[config.mk]
export PLATFORM = ihp-sg13g2
export DESIGN_NAME = bmp_stream_packer
export DESIGN_NICKNAME = d
export VERILOG_FILES = /design/src/rtl/bmp_stream_packer.sv
export SDC_FILE = /design/constraint.sdc
export NUM_CORES = 1
export LEC_CHECK = 0
export ABC_CLOCK_PERIOD_IN_PS = 5200
export BUFFER_PORTS_ARGS = -buffer_cell sg13g2_buf_4
export CAP_MARGIN = 20
export CORE_ASPECT_RATIO = 0.9
export CORE_UTILIZATION = 45
export CTS_BUF_LIST = sg13g2_buf_16
export DETAILED_ROUTE_END_ITERATION = 8
export GPL_ROUTABILITY_DRIVEN = 0
export GPL_TIMING_DRIVEN = 0
export PLACE_DENSITY_LB_ADDON = 0.08
export SLEW_MARGIN = 20
export SYNTH_ARGS = -nofsm -noshare
export SYNTH_HDL_FRONTEND = slang
export SYNTH_SLANG_ARGS = --single-unit
[constraint.sdc]
create_clock -name clk -period 5.2 [get_ports clk]
set_clock_uncertainty 0.15 [all_clocks]
set_input_delay 0.52 -clock clk [delete_from_list [all_inputs] [get_ports clk]]
set_output_delay 0.52 -clock clk [all_outputs]
set_load 0.005 [all_outputs]
[src/rtl/bmp_stream_packer.sv]
`timescale 1ns/1ps
// bmp_stream_packer
// Parses a raw BMP byte stream. It captures and validates the 30-byte header,
// drops the bytes between the header and the pixel array, then packs the
// pixel bytes into DATA_WIDTH-bit words for the accelerator slave port.
//
// Handshakes: a byte moves when in_valid && in_ready. A word moves when
// out_valid && out_ready. out_data/out_keep/out_last hold stable while
// out_valid && !out_ready.
//
// Ports
//   clk, rst_n (async, active low), clr (sync soft clear)
//   in_byte/in_valid/in_ready       byte stream input
//   out_data/out_keep/out_last/out_valid/out_ready   packed word output
//   cmplt                           one-cycle pulse after the last word is accepted
//   hdr_valid, file_size, data_offset, img_width, img_height, bit_count
//                                   captured header fields
//   err, err_code                   sticky header error (0 sig, 1 size, 2 offset, 3 bpp)
//   dbg_state                       current FSM state
module bmp_stream_packer #(
   parameter int DATA_WIDTH    = 32,
   parameter int BYTE_ORDER    = 0,
   parameter int MAX_FILE_SIZE = 1000000
) (
   input  logic                            clk,
   input  logic                            rst_n,
   input  logic                            clr,
   input  logic [7:0]                      in_byte,
   input  logic                            in_valid,
   output logic                            in_ready,
   output logic [DATA_WIDTH-1:0]           out_data,
   output logic [$clog2(DATA_WIDTH/8):0]   out_keep,
   output logic                            out_last,
   output logic                            out_valid,
   input  logic                            out_ready,
   output logic                            cmplt,
   output logic                            hdr_valid,
   output logic [31:0]                     file_size,
   output logic [31:0]                     data_offset,
   output logic [31:0]                     img_width,
   output logic [31:0]                     img_height,
   output logic [15:0]                     bit_count,
   output logic                            err,
   output logic [1:0]                      err_code,
   output logic [2:0]                      dbg_state
);

   localparam int BPW = DATA_WIDTH / 8;
   localparam int LW  = (BPW > 1) ? $clog2(BPW) : 1;
   localparam int KW  = $clog2(BPW) + 1;

   typedef enum logic [2:0] {S_HDR, S_SKIP, S_PIXEL, S_FLUSH, S_ERR} state_t;

   typedef struct packed {
      logic [31:0]           bcnt;
      logic [LW-1:0]         lane;
      logic [DATA_WIDTH-1:0] acc;
      logic [DATA_WIDTH-1:0] data;
      logic [KW-1:0]         keep;
      logic                  last;
      logic                  valid;
      logic                  cmplt;
      logic                  hdr_valid;
      logic [7:0]            sig0;
      logic [7:0]            sig1;
      logic [31:0]           file_size;
      logic [31:0]           data_offset;
      logic [31:0]           width;
      logic [31:0]           height;
      logic [15:0]           bit_count;
      logic                  err;
      logic [1:0]            err_code;
   } dp_t;

   state_t state_q, state_d;
   dp_t    dp_q, dp_d;

   logic                  byte_xfer, word_xfer;
   logic                  last_byte, word_done;
   logic [1:0]            hsel;
   logic [15:0]           bc_full;
   logic                  hdr_fail;
   logic [1:0]            hdr_code;
   logic [DATA_WIDTH-1:0] acc_ins;

   assign in_ready  = (state_q == S_HDR) || (state_q == S_SKIP) ||
                      ((state_q == S_PIXEL) && (!dp_q.valid || out_ready));
   assign byte_xfer = in_valid && in_ready;
   assign word_xfer = dp_q.valid && out_ready;
   assign last_byte = (dp_q.bcnt == dp_q.file_size - 32'd1);
   assign word_done = (dp_q.lane == LW'(BPW - 1)) || last_byte;

   // Every multi-byte header field starts at an index that is 2 mod 4, so
   // (index - 2) mod 4 is the little-endian byte position inside the field.
   assign hsel    = dp_q.bcnt[1:0] - 2'd2;
   // bit_count's high byte arrives on the same transfer that runs the checks.
   assign bc_full = {in_byte, dp_q.bit_count[7:0]};

   always_comb begin
      hdr_fail = 1'b1;
      hdr_code = 2'd0;
      if ({dp_q.sig0, dp_q.sig1} != 16'h424D)
         hdr_code = 2'd0;
      else if (dp_q.file_size > 32'(MAX_FILE_SIZE))
         hdr_code = 2'd1;
      else if (dp_q.data_offset < 32'd30 || dp_q.data_offset >= dp_q.file_size)
         hdr_code = 2'd2;
      else if (!(bc_full == 16'd8 || bc_full == 16'd24 || bc_full == 16'd32))
         hdr_code = 2'd3;
      else
         hdr_fail = 1'b0;
   end

   // Drop the incoming byte into its lane. The accumulator is cleared whenever
   // a word completes, so unfilled lanes of a short final word read as zero.
   always_comb begin
      acc_ins = dp_q.acc;
      for (int i = 0; i < BPW; i++) begin
         if (dp_q.lane == LW'(i)) begin
            if (BYTE_ORDER == 0) acc_ins[(BPW-1-i)*8 +: 8] = in_byte;
            else                 acc_ins[i*8 +: 8]         = in_byte;
         end
      end
   end

   always_ff @(posedge clk or negedge rst_n) begin
      if (!rst_n)   state_q <= S_HDR;
      else if (clr) state_q <= S_HDR;
      else          state_q <= state_d;
   end

   always_comb begin
      state_d = state_q;
      case (state_q)
         S_HDR: begin
            if (byte_xfer && dp_q.bcnt == 32'd29) begin
               if (hdr_fail)                         state_d = S_ERR;
               else if (dp_q.data_offset == 32'd30)  state_d = S_PIXEL;
               else                                  state_d = S_SKIP;
            end
         end
         S_SKIP:  if (byte_xfer && dp_q.bcnt == dp_q.data_offset - 32'd1) state_d = S_PIXEL;
         S_PIXEL: if (byte_xfer && last_byte) state_d = S_FLUSH;
         S_FLUSH: if (word_xfer) state_d = S_HDR;
         S_ERR:   state_d = S_ERR;
         default: state_d = S_HDR;
      endcase
   end

   always_comb begin
      dp_d       = dp_q;
      dp_d.cmplt = 1'b0;
      if (byte_xfer) dp_d.bcnt = dp_q.bcnt + 32'd1;

      if (state_q == S_HDR && byte_xfer) begin
         if (dp_q.bcnt == 32'd0) dp_d.sig0 = in_byte;
         if (dp_q.bcnt == 32'd1) dp_d.sig1 = in_byte;
         if (dp_q.bcnt >= 32'd2 && dp_q.bcnt <= 32'd5)
            dp_d.file_size[{hsel, 3'b000} +: 8] = in_byte;
         if (dp_q.bcnt >= 32'd10 && dp_q.bcnt <= 32'd13)
            dp_d.data_offset[{hsel, 3'b000} +: 8] = in_byte;
         if (dp_q.bcnt >= 32'd18 && dp_q.bcnt <= 32'd21)
            dp_d.width[{hsel, 3'b000} +: 8] = in_byte;
         if (dp_q.bcnt >= 32'd22 && dp_q.bcnt <= 32'd25)
            dp_d.height[{hsel, 3'b000} +: 8] = in_byte;
         if (dp_q.bcnt >= 32'd28 && dp_q.bcnt <= 32'd29)
            dp_d.bit_count[{dp_q.bcnt[0], 3'b000} +: 8] = in_byte;
         if (dp_q.bcnt == 32'd29) begin
            if (hdr_fail) begin
               dp_d.err      = 1'b1;
               dp_d.err_code = hdr_code;
            end else begin
               dp_d.hdr_valid = 1'b1;
            end
         end
      end

      if (word_xfer) dp_d.valid = 1'b0;

      // A completing byte in the same cycle as a word transfer reloads the
      // output register, so valid stays high without a bubble.
      if (state_q == S_PIXEL && byte_xfer) begin
         if (word_done) begin
            dp_d.data  = acc_ins;
            dp_d.keep  = KW'(dp_q.lane) + KW'(1);
            dp_d.last  = last_byte;
            dp_d.valid = 1'b1;
            dp_d.lane  = '0;
            dp_d.acc   = '0;
         end else begin
            dp_d.acc   = acc_ins;
            dp_d.lane  = dp_q.lane + LW'(1);
         end
      end

      if (state_q == S_FLUSH && word_xfer) begin
         dp_d.cmplt     = 1'b1;
         dp_d.bcnt      = 32'd0;
         dp_d.hdr_valid = 1'b0;
      end
   end

   always_ff @(posedge clk or negedge rst_n) begin
      if (!rst_n)   dp_q <= '0;
      else if (clr) dp_q <= '0;
      else          dp_q <= dp_d;
   end

   assign out_data    = dp_q.data;
   assign out_keep    = dp_q.keep;
   assign out_last    = dp_q.last;
   assign out_valid   = dp_q.valid;
   assign cmplt       = dp_q.cmplt;
   assign hdr_valid   = dp_q.hdr_valid;
   assign file_size   = dp_q.file_size;
   assign data_offset = dp_q.data_offset;
   assign img_width   = dp_q.width;
   assign img_height  = dp_q.height;
   assign bit_count   = dp_q.bit_count;
   assign err         = dp_q.err;
   assign err_code    = dp_q.err_code;
   assign dbg_state   = state_q;

endmodule
Yosys cells after proc, flatten, opt, wreduce, memory -nomap -nowiden
Cells that the tools add are included.
{"block": "totals", "ff_bits": 271, "in_bits": 13, "output_inout_bits": 190, "wordCells": 161}
{"block": "op_classes", "n_addsub": 8, "order_cmp": 13, "eq_ne": 21, "shifts": 4, "mux": 45, "reduce_logical": 51}
{"cell": "$mux 268", "n": 1}
{"cell": "$mux 32", "n": 6}
{"cell": "$mux 164", "n": 1}
{"cell": "$bwmux 32", "n": 4}
{"cell": "$ge 32x5->1 const B", "n": 3}
{"cell": "$le 32x5->1 const B", "n": 3}
{"cell": "$mux 71", "n": 1}
{"cell": "$eq 32x32->1", "n": 2}
{"cell": "$eq 32x5->1 const B", "n": 2}
{"cell": "$sub 32x1->32 const B", "n": 2}
{"cell": "$mux 8", "n": 6}
{"cell": "$mux 37", "n": 1}
{"cell": "$mux 34", "n": 1}
{"cell": "$add 32x1->32 const B", "n": 1}
{"cell": "$eq 32x1->1 const B", "n": 1}
{"cell": "$ge 32x2->1 const B", "n": 1}
{"cell": "$ge 32x32->1", "n": 1}
{"cell": "$ge 32x4->1 const B", "n": 1}
{"cell": "$gt 32x20->1 const B", "n": 1}
{"cell": "$le 32x3->1 const B", "n": 1}
{"cell": "$le 32x4->1 const B", "n": 1}
{"cell": "$logic_not 32->1", "n": 1}
{"cell": "$lt 32x5->1 const B", "n": 1}
{"cell": "$shift 8x7->32 const A", "n": 1}
{"cell": "other kinds (35)", "n": 98}

Longest topological paths before layout
Gate-level depths: netlist (run 1).
{"block": "logic_depth", "depth_word": 12, "ltp_mapped": 16, "depth_no_buf": 10}

Least setup slack after synthesis (run 1)
Ideal clock, no wire load.
{"block": "synth_path", "path_type": "reg-to-reg", "start": "reg dp_q, in the netlist file_size[1]", "end": "reg dp_q, in the netlist out_keep[1]", "arrival_time_ns": 1.850, "required_time_ns": 4.931, "setup_slack_ns": 3.081, "stages_incl_launch_ff": 15, "path_buffers": 5, "period_less_slack_ns": 2.119, "cell_sequence": "dfrbpq_1 buf_4 nor4_2 buf_8 nand3_1 buf_4 or4_2 mux2_1 a221oi_1 nand2_1 nor3_2 o21ai_1 buf_8 buf_16 a21o_1"}
{"block": "synth_between", "elab_chain_cells": 5}
{"item": "start, declared", "line": "76", "text": "dp_t dp_q, dp_d;"}
{"item": "start signal, assigned", "line": "206", "text": "else dp_q <= dp_d;"}
{"item": "$sub 32x1->32", "line": "90", "text": "assign last_byte = (dp_q.bcnt == dp_q.file_size - 32'd1);"}
{"item": "$eq 32x32->1", "line": "90"}
{"item": "$logic_or 1x1->1", "line": "91", "text": "assign word_done = (dp_q.lane == LW'(BPW - 1)) || last_byte;"}
{"item": "$reduce_bool 2->1 (no line)"}
{"item": "$reduce_and 2->1 (no line)"}
Every way passes these cells.
A chain may end at the register's enable or synchronous reset.

Final worst setup path (run 1)
{"block": "layout_path", "start": "reg dp_q, in the netlist file_size[11]", "end": "reg dp_q[226] (netlist name)"}
{"block": "layout_between", "elab_chain_cells": 6}
{"item": "$sub 32x1->32", "line": "90"}
{"item": "$eq 32x32->1", "line": "90"}
{"item": "$logic_or 1x1->1", "line": "91"}
{"item": "$mux 34", "line": "183", "text": "if (word_done) begin"}
{"item": "$mux 71", "line": "182", "text": "if (state_q == S_PIXEL && byte_xfer) begin"}
{"item": "$mux 268", "line": "205", "text": "else if (clr) dp_q <= '0;"}
Every way passes these cells. The select of a mux whose other input is x is not followed.

==> impl_metrics.toml, run 1 <==
[synth]
synth_area_per_cell_sq_um = 15.1
synth_ff_type = "dfrbpq_1"
ys_ff_latch = 271
synth_area_sq_um = 31600
ys_seq_area_share_pct = 42.1
synth.top_cells.by_area = "dfrbpq_1 42%, buf_1 7.7%, nand2_1 6.2%, mux2_1 5.2%, a21oi_1 4.4%"
yosysTopAreaCell = "dfrbpq_1"
yosysWarnings = 1
synth_nets = 2110
synth_top_area_share_pct = 42.1
synth_cells = 2097
synth_cell_types = 40

[clock_tree]
cts_tree = "done"
clk-insertion-delay-late_ps = 280
cts_setup_buffers = 0
cts_buffers = 43
clock-sinks = 271
cts_buffer_depth = 3
clockRootBuffer = "buf_16"
cts_resized = 0
cts-hold-fix-buffers = 0
clk_pin_slew_ps = 30
htreeDepth = 3

[setup_path]
r2r_end = "dp_q[226]"
crit_fanout = 8
critPathCaptureType = "register"
r2r_slack_ps = 1860
worstSetupPathType = "reg -> reg"
cp.required_ps = 5190
worstReg2RegStart = "file_size[11]"
crit_path_start_kind = "register"
reg2reg_depth = 18
arrival_ps = 3330

[grt]
grt_overflow_total = 0
grt_pass1_wl_um = 125000
grt_max_degree = 9
antenna_found_initial = 0
grt_use_total_pct = 12.2
grt_pass1_vias = 16200

[timing]
rsz0062_at_grt = "false"
clock.fmax_mhz = 299
fin_crit_ps = 3340
fin_crit_sh_pct = 64.2
hold_ws_ps = 118
max_slew_margin_pct = 76.1
tns_ps = 0
setup_viol = 0
drv_fanout = 0
drv_slew = 0
worst_pin_slew_ps = 599
hold_viol = 0

[routing]
drt_first_pass_iters = 5
dr.first_iter.drc_count = 973
num_vias = 15600
drtAntennaViolNets = 0
detail_route.wl_per_cell_um = 34.0
remaining_drc_errors = 0
vias_per_cell = 6.26
finalWirelength_um = 84500

[cells_and_area]
final_common_cell = "buf_1"
drive_gt1_share_pct = 14.7
nNetsFinal = 2494
n_antenna_cell = 0
synthToLayoutAreaGrowth_pct = 19.3
final_cell_mix = "482 x buf_1, 271 x dfrbpq_1, 270 x nand2_1"
stdcell_count = 2486

[placement]
port_buffers = 193
dp_cells = 2436
dp_hpwl_um = 66900

[die]
dieArea_sq_um = 89900
nWellTaps = 0
pin_count = 203
die_h_um = 286
die_x_um = 314
start_util_pct = 45.4
std_cell_rows = 66
core_area_sq_um = 69600

[worst_hold_path]
hold_start = "dp_q[205]"
holdPathStages = 1
hold_end = "dp_q[205]"
min_path_type = "reg -> reg"

[pwr]
cellLeakagePower_nw = 2250
vdd_drop_max_v = 0.0106
p_per_area_nw_per_um2 = 146

[run_status]
outcome = "complete, no violations"

[job]
maxCapViolCount = 0
## worst max-delay path by stage
stage / from / to / slack (ps) / cells after the start
2_1_floorplan: file_size[1] / out_keep[1] / 3080 / 14
6_report: file_size[11] / dp_q[226] / 1860 / 18
5_1_grt: file_size[11] / dp_q[226] / 1670 / 18
4_1_cts: file_size[11] / dp_q[226] / 1920 / 18
3_3_place_gp: rst_n / dp_q[243] / 2400 / 1
3_5_place_dp: file_size[11] / dp_q[226] / 1920 / 18
## layout make-up
type / count / area (sq um)
inverter: 45 / 250
multi-input combinational: 1351 / 13800
clock buffer: 49 / 2220
sequential: 271 / 13300
clock inverter: 1 / 5.44
timing repair buffer: 339 / 3860
buffer: 430 / 4280
fill: 3954 / 31900
## layer usage
layer	part of all wire (%)	track usage (%)	wire (um)
Metal3	48	21.3	41000
Metal4	3.1	0.0811	2590
Metal2	48	28.1	40900
Metal5	0.054	0	46
## through the flow
| stage | cell area, sq um | worst slack, ps | util [%] | power [mW] |
|---|---|---|---|---|
| after floorplan | 31600 | 3080 | - | 3.24 |
| after global placement | 34400 | 2400 | 49.4 | 3.42 |
| after detailed placement | 35400 | 1920 | 50.9 | 3.45 |
| after CTS | 37700 | 1920 | 54.1 | 5.49 |
| after global routing | 37700 | 1670 | 54.1 | 5.62 |
| final | 37700 | 1860 | 54.1 | 5.49 |
## synthesized netlist by cell type (2+ instances only)
cell      count
nand3_1      49
o21ai_1      96
buf_2        36
or2_2         2
nand4_1      34
buf_4        15
a21oi_2       5
nor2_2        2
a221oi_1     16
nand2_1     270
a22oi_1      36
a21oi_1     154
nor4_1       46
nor2b_1      49
nor2_1       91
nor3_1       44
nor4_2        8
a21o_1       18
nand2_2       2
dfrbpq_1    271
mux2_1       90
or3_1        13
inv_1        44
buf_16       13
and2_1      117
mux2_2        2
or2_1        18
buf_8        30
and4_1        8
and3_1       13
buf_1       336
xnor2_1      46
xor2_1       50
or4_1        13
nand3b_1     11
nor3_2        5
nand2b_1     41
## critical path: stages, from the launching register on
cell and delay, ps:
dfrbpq_1 200, buf_16 90, buf_1 140, nor4_2 320, nand4_1 170, buf_4 130, buf_8 80, buf_1 140
o21ai_1 120, nand4_1 160, a21oi_1 150, nand4_1 180, nor3_2 280, nand2b_1 150, buf_8 80, buf_1 210
buf_8 140, buf_1 200, o21ai_1 120
## flip-flops by register name, indices dropped and copies added (netlist names)
signal       flops
dp_q            82
data_offset     32
file_size       32
img_height      32
img_width       32
out_data        32
bit_count       16
dbg_state        3
out_keep         3
err_code         2
cmplt            1
err              1
hdr_valid        1
out_last         1
out_valid        1
## logic make-up (layout without fill, tap and decap cells)
kind of cell,count (synthesis),in the layout,share of synthesized area (%)
muxes,92,92,5.30
AOI/OAI and AO/OA,325,325,10.1
and+or+nand+nor,838,838,23.8
xor gates and xnor gates,96,96,4.41
buffers and inverters,475,864,14.4
DFF,271,271,42.1
## report_power, final
| part | internal [mW] | total [mW] | switching [mW] |
|---|---|---|---|
| logic | 0.198 | 0.539 | 0.340 |
| registers | 2.88 | 2.90 | 0.0163 |
| clock network | 1.37 | 2.06 | 0.685 |
| total | 4.45 | 5.49 | 1.04 |
(Power assumes the default switching activity.)
==> run 2, diff against run 1 <==
- ABC_CLOCK_PERIOD_IN_PS: 5200 -> 2800
- clock period: 5.2 -> 2.8 ns (I/O delays scaled with it)
==> run 2 against run 1 <==
Net effect: clock power is 85% higher; setup slack worse by 1800 ps; critical endpoint is now out_data[30]; routed wire length up 0.81%; sequential power is 86% higher; critical path depth shrank 2; die area unchanged; final cell count grew 1.6%; flip-flop and latch count did not move; clock-buffer cell count is the same; register-to-register slack worse by 1800 ps; sequential share of layout area is 0.59 points lower; via count up 1.1%.
==> impl_metrics.toml, run 2 (synthesis results as in run 1) <==
[clock_tree]
clk_pin_slew_ps = 30
clock-sinks = 271
clockRootBuffer = "buf_16"
cts_tree = "done"
cts_buffer_depth = 3
htreeDepth = 3
cts_buffers = 43
clk-insertion-delay-late_ps = 280

[die]
die_x_um = 314
nWellTaps = 0
dieArea_sq_um = 89900
die_h_um = 286
start_util_pct = 45.4
core_area_sq_um = 69600
std_cell_rows = 66
pin_count = 203

[routing]
vias_per_cell = 6.22
metal2_length_um = 41300
dr.first_iter.drc_count = 912
finalWirelength_um = 85200
num_vias = 15700
detail_route.wl_per_cell_um = 33.7
drtAntennaViolNets = 0
drt_first_pass_iters = 5
wl_metal3_um = 41100
remaining_drc_errors = 0
route.metal4.wl_um = 2670

[cells_and_area]
seq_area_sq_um = 13300
final_cell_mix = "498 x buf_1, 267 x dfrbpq_1, 266 x nand2_1"
regMostFlops = "dp_q"
multiInputGateArea_sq_um = 13900
synthToLayoutAreaGrowth_pct = 21.4
fillers = 3915
nNetsFinal = 2535
final_common_cell = "buf_1"
drive_gt1_share_pct = 16.1
n_antenna_cell = 0
largest_register_ffs = 82

[setup_path]
cp.required_ps = 2800
r2r_slack_ps = 70
reg2reg_depth = 16
crit_fanout = 8
crit_start = "file_size[1]"
crit_path_start_kind = "register"
arrival_ps = 2730
worstSetupPathType = "reg -> reg"
crit_end = "out_data[30]"
critPathCaptureType = "register"
worstReg2RegStart = "file_size[1]"
r2r_end = "out_data[30]"

[pwr]
total_power_mw = 10.3
p_per_area_nw_per_um2 = 268
cellLeakagePower_nw = 2220
vdd_drop_max_v = 0.0193

[timing]
tns_ps = 0
rsz0062_at_grt = "true"
fin_crit_sh_pct = 97.4
fin_crit_ps = 2730
max_slew_margin_pct = 75.9
hold_viol = 0
setup_viol = 0
clock.fmax_mhz = 367
drv_fanout = 0
worst_pin_slew_ps = 604
drv_slew = 0

[grt]
grt_overflow_total = 0
grt_use_total_pct = 12.3
antenna_found_initial = 0
grt_pass1_wl_um = 126000
grt_max_degree = 9
grt_pass1_vias = 16300

[job]
maxCapViolCount = 0

[placement]
dp_hpwl_um = 66900
port_buffers = 193

[run_status]
outcome = "complete, no violations"

[worst_hold_path]
min_path_type = "in -> reg"
## run 2: per-layer routing
layer | part of all wire, % | GRT usage (%) | up-vias
Metal4 | 3.1 | 0.110 | 15
Metal1 | - | - | 7856
Metal2 | 48 | 28.2 | 7459
Metal3 | 48 | 21.5 | 399
Metal5 | 0.13 | 0 | -
## run 2: layout make-up
cell class	count	share of cell area [%]
clock buffers	49	5.80
inverters	45	0.653
plain buffers	424	10.9
clock inverters	1	0.0142
repair buffers	386	11.9
multi-input cells	1351	36.2
flip-flops and latches	271	34.7
## run 2: metrics by stage
stage | area (sq um) | cells | util [%] | hold WS [ps] | setup WS (ps)
2_1_floorplan | 31600 | 2097 | - | 103 | 681
3_3_place_gp | 34400 | 2290 | 49.4 | 113 | 131
3_5_place_dp | 35400 | 2436 | 50.9 | 115 | -479
4_1_cts | 38000 | 2511 | 54.6 | 27.1 | 2.67
5_1_grt | 38300 | 2527 | 55.1 | 34.3 | -30.5
6_report | 38300 | 2527 | 55.1 | 65.8 | 71.6
## run 2: report_power, final
group | switching (mW) | total, mW | internal [mW]
combinational | 0.650 | 1.06 | 0.412
clock | 1.27 | 3.81 | 2.54
sequential | 0.0312 | 5.38 | 5.35
## run 2: worst max-delay path, cell delays in order (launching register included)
cell and delay, ps:
dfrbpq_2 190, buf_8 80, or4_1 210, buf_1 170, o21ai_1 210, a21oi_1 190
nor4_1 310, nand4_1 150, buf_2 120, nor3_2 160, buf_2 140, o21ai_1 80
buf_8 120, buf_16 80, buf_16 70, a21oi_2 70, a21o_1 80
## run 2: worst min path at each step
stage,cells after the start,to,slack (ps),from
4_1_cts,3,cmplt,30,out_ready
3_3_place_gp,1,dp_q[208],110,dp_q[208]
6_report,3,cmplt,70,out_ready
2_1_floorplan,1,dp_q[202],100,dp_q[202]
3_5_place_dp,1,dp_q[205],110,dp_q[205]
5_1_grt,3,cmplt,30,out_ready
## run 2: timing repair
| item | 4_1_cts | 5_1_grt |
|---|---|---|
| resized for setup | 31 | 42 |
| pin swaps | 12 | 30 |
| setup buffers | 25 | 24 |
| endpoints found under the setup margin | 73 | 79 |
| hold buffers | 0 | 0 |
==> run 3, diff against run 2 <==
- RECOVER_POWER: default -> 50
==> run 3 against run 2 <==
Net effect: the flow now finishes with violations (negative setup slack); combinational power is essentially flat; maximum frequency shrank 2.8%; setup slack lost 80 ps; total power is essentially flat; sequential power is essentially flat; routed wire length grew 0.46%; critical path depth is the same; critical endpoint unchanged; critical path type unchanged.
==> impl_metrics.toml, run 3 (synthesis results as in run 1) <==
[pwr]
total_power_mw = 10.3
cellLeakagePower_nw = 2200
vdd_drop_max_v = 0.0193
internal_power_mw = 8.30
swShare_pct = 19.0
seq_power_share_pct = 52.5
p_per_area_nw_per_um2 = 268
combPwrFrac_pct = 10.3
switching_power_mw = 1.95
clockPowerShare_pct = 37.2

[timing]
layout_setup_ws_ps = -8.23
drv_slew = 0
worst_pin_slew_ps = 553
setup_viol = 2
drv_fanout = 0
tns_ps = -11.6
fin_crit_ps = 2810
hold_viol = 0
max_slew_margin_pct = 77.9
clock.fmax_mhz = 356
rsz0062_at_grt = "true"
fin_crit_sh_pct = 100

[worst_hold_path]
min_path_type = "in -> reg"
hold_start = "out_ready"
hold_end = "cmplt"
holdPathStages = 3

[cells_and_area]
nNetsFinal = 2535
largest_register_ffs = 82
multiInputGateArea_sq_um = 13900
drive_gt1_share_pct = 11.6
stdcell_count = 2527
fillers = 3920
final_cell_mix = "507 x buf_1, 267 x dfrbpq_1, 266 x nand2_1"
final_common_cell = "buf_1"
seq_area_sq_um = 13300
n_antenna_cell = 0
synthToLayoutAreaGrowth_pct = 21.2
regMostFlops = "dp_q"

[routing]
dr.first_iter.drc_count = 982
remaining_drc_errors = 0
vias_per_cell = 6.27
drtAntennaViolNets = 0
detail_route.wl_per_cell_um = 33.9
drt_first_pass_iters = 5
finalWirelength_um = 85600
num_vias = 15800

[die]
pin_count = 203
die_h_um = 286
core_area_sq_um = 69600
nWellTaps = 0
std_cell_rows = 66
dieArea_sq_um = 89900
start_util_pct = 45.4
die_x_um = 314

[grt]
grt_pass1_wl_um = 126000
grt_overflow_total = 0
antenna_found_initial = 0
metal3_usage_pct = 21.5
grt_use_total_pct = 12.3
grt-busiest-layer = "Metal2"
grt_pass1_vias = 16300
grt.metal2_usage_pct = 28.2
grt_max_degree = 9
grt_util_metal4_pct = 0.110

[job]
maxCapViolCount = 0

[clock_tree]
cts_tree = "done"
cts_buffer_depth = 3
clockRootBuffer = "buf_16"
clk-insertion-delay-late_ps = 270
clock-sinks = 271
clk_pin_slew_ps = 30
cts_buffers = 43
htreeDepth = 3

[placement]
dp_hpwl_um = 66900
port_buffers = 193
dp_cells = 2436

[setup_path]
crit_path_start_kind = "register"
cp.required_ps = 2800
crit_fanout = 8
critPathCaptureType = "register"
r2r_end = "out_data[30]"
crit_family = "simple AND/OR/NAND/NOR gates"
worstPathCellList = "buf_8 > or4_1 > buf_1 > o21ai_1 > a21oi_1 > nor4_1 > nand4_1 > buf_2 > nor3_2 > buf_2 > o21ai_1 > buf_8 > buf_16 > buf_16 > a21oi_2 > a21o_1"
reg2reg_depth = 16
cp.depth = 16
worstSetupPathType = "reg -> reg"
arrival_ps = 2810
slowest_delay_ps = 330
worstReg2RegStart = "file_size[1]"
path_buf_inv = 7
crit_start = "file_size[1]"
cpMaxStageDelayCell = "nor4_1"
r2r_slack_ps = -8

[run_status]
violations = "negative setup slack"
outcome = "finished with violations"
## run 3: cell count changes in the layout (fill, tap and decap cells not counted), sizes merged
cell,previous run,this run
dlygate4sd2,0,104
buf,859,755
## run 3: power by group through the flow
stage	sequential [mW]	combinational, mW	clock (mW)
5_1_grt	5.38	1.14	3.96
6_report	5.38	1.05	3.82
4_1_cts	5.38	1.01	3.83
2_1_floorplan	5.42	0.603	0
3_5_place_dp	5.42	0.980	0
3_3_place_gp	5.44	0.913	0
## run 3: area by class of cell
| type | instances | area share [%] |
|---|---|---|
| multi-input combinational | 1351 | 36.2 |
| buffer | 424 | 10.9 |
| inverter | 45 | 0.655 |
| clock buffer | 49 | 5.81 |
| sequential | 271 | 34.7 |
| clock inverter | 1 | 0.0142 |
| timing repair buffer | 386 | 11.7 |
## run 3: what timing repair did
action | CTS | global route
setup endpoints to repair | 73 | 79
pin swaps | 12 | 30
hold buffers | 0 | 0
resized for setup | 31 | 42
setup buffers | 25 | 24
## run 3: worst max-delay path by stage
stage          slack, ps            to
5_1_grt              -30  out_data[30]
3_3_place_gp         130  dbg_state[2]
3_5_place_dp        -480     dp_q[226]
2_1_floorplan        680   out_keep[1]
4_1_cts                3  out_data[24]
6_report              -8  out_data[30]
## run 3: stage by stage
stage	area [sq um]	util [%]	hold slack [ps]	setup WS, ps
2_1_floorplan	31600	-	103	681
3_3_place_gp	34400	49.4	113	131
3_5_place_dp	35400	50.9	115	-479
4_1_cts	38000	54.6	27.1	2.67
5_1_grt	38300	55.0	34.3	-30.5
6_report	38300	55.0	67.5	-8.23
## run 3: routing by layer
metal	vias up	part of all wire, %	wire (um)
Metal5	-	0.14	120
Metal2	7532	48	41300
Metal1	7862	-	-
Metal3	418	48	41400
Metal4	21	3.2	2700
## run 3: tightest hold or removal path, delay by kind of cell
kind                   cells  cell delay, ps
buffers and inverters      1              60
AND/OR/NAND/NOR            2             100
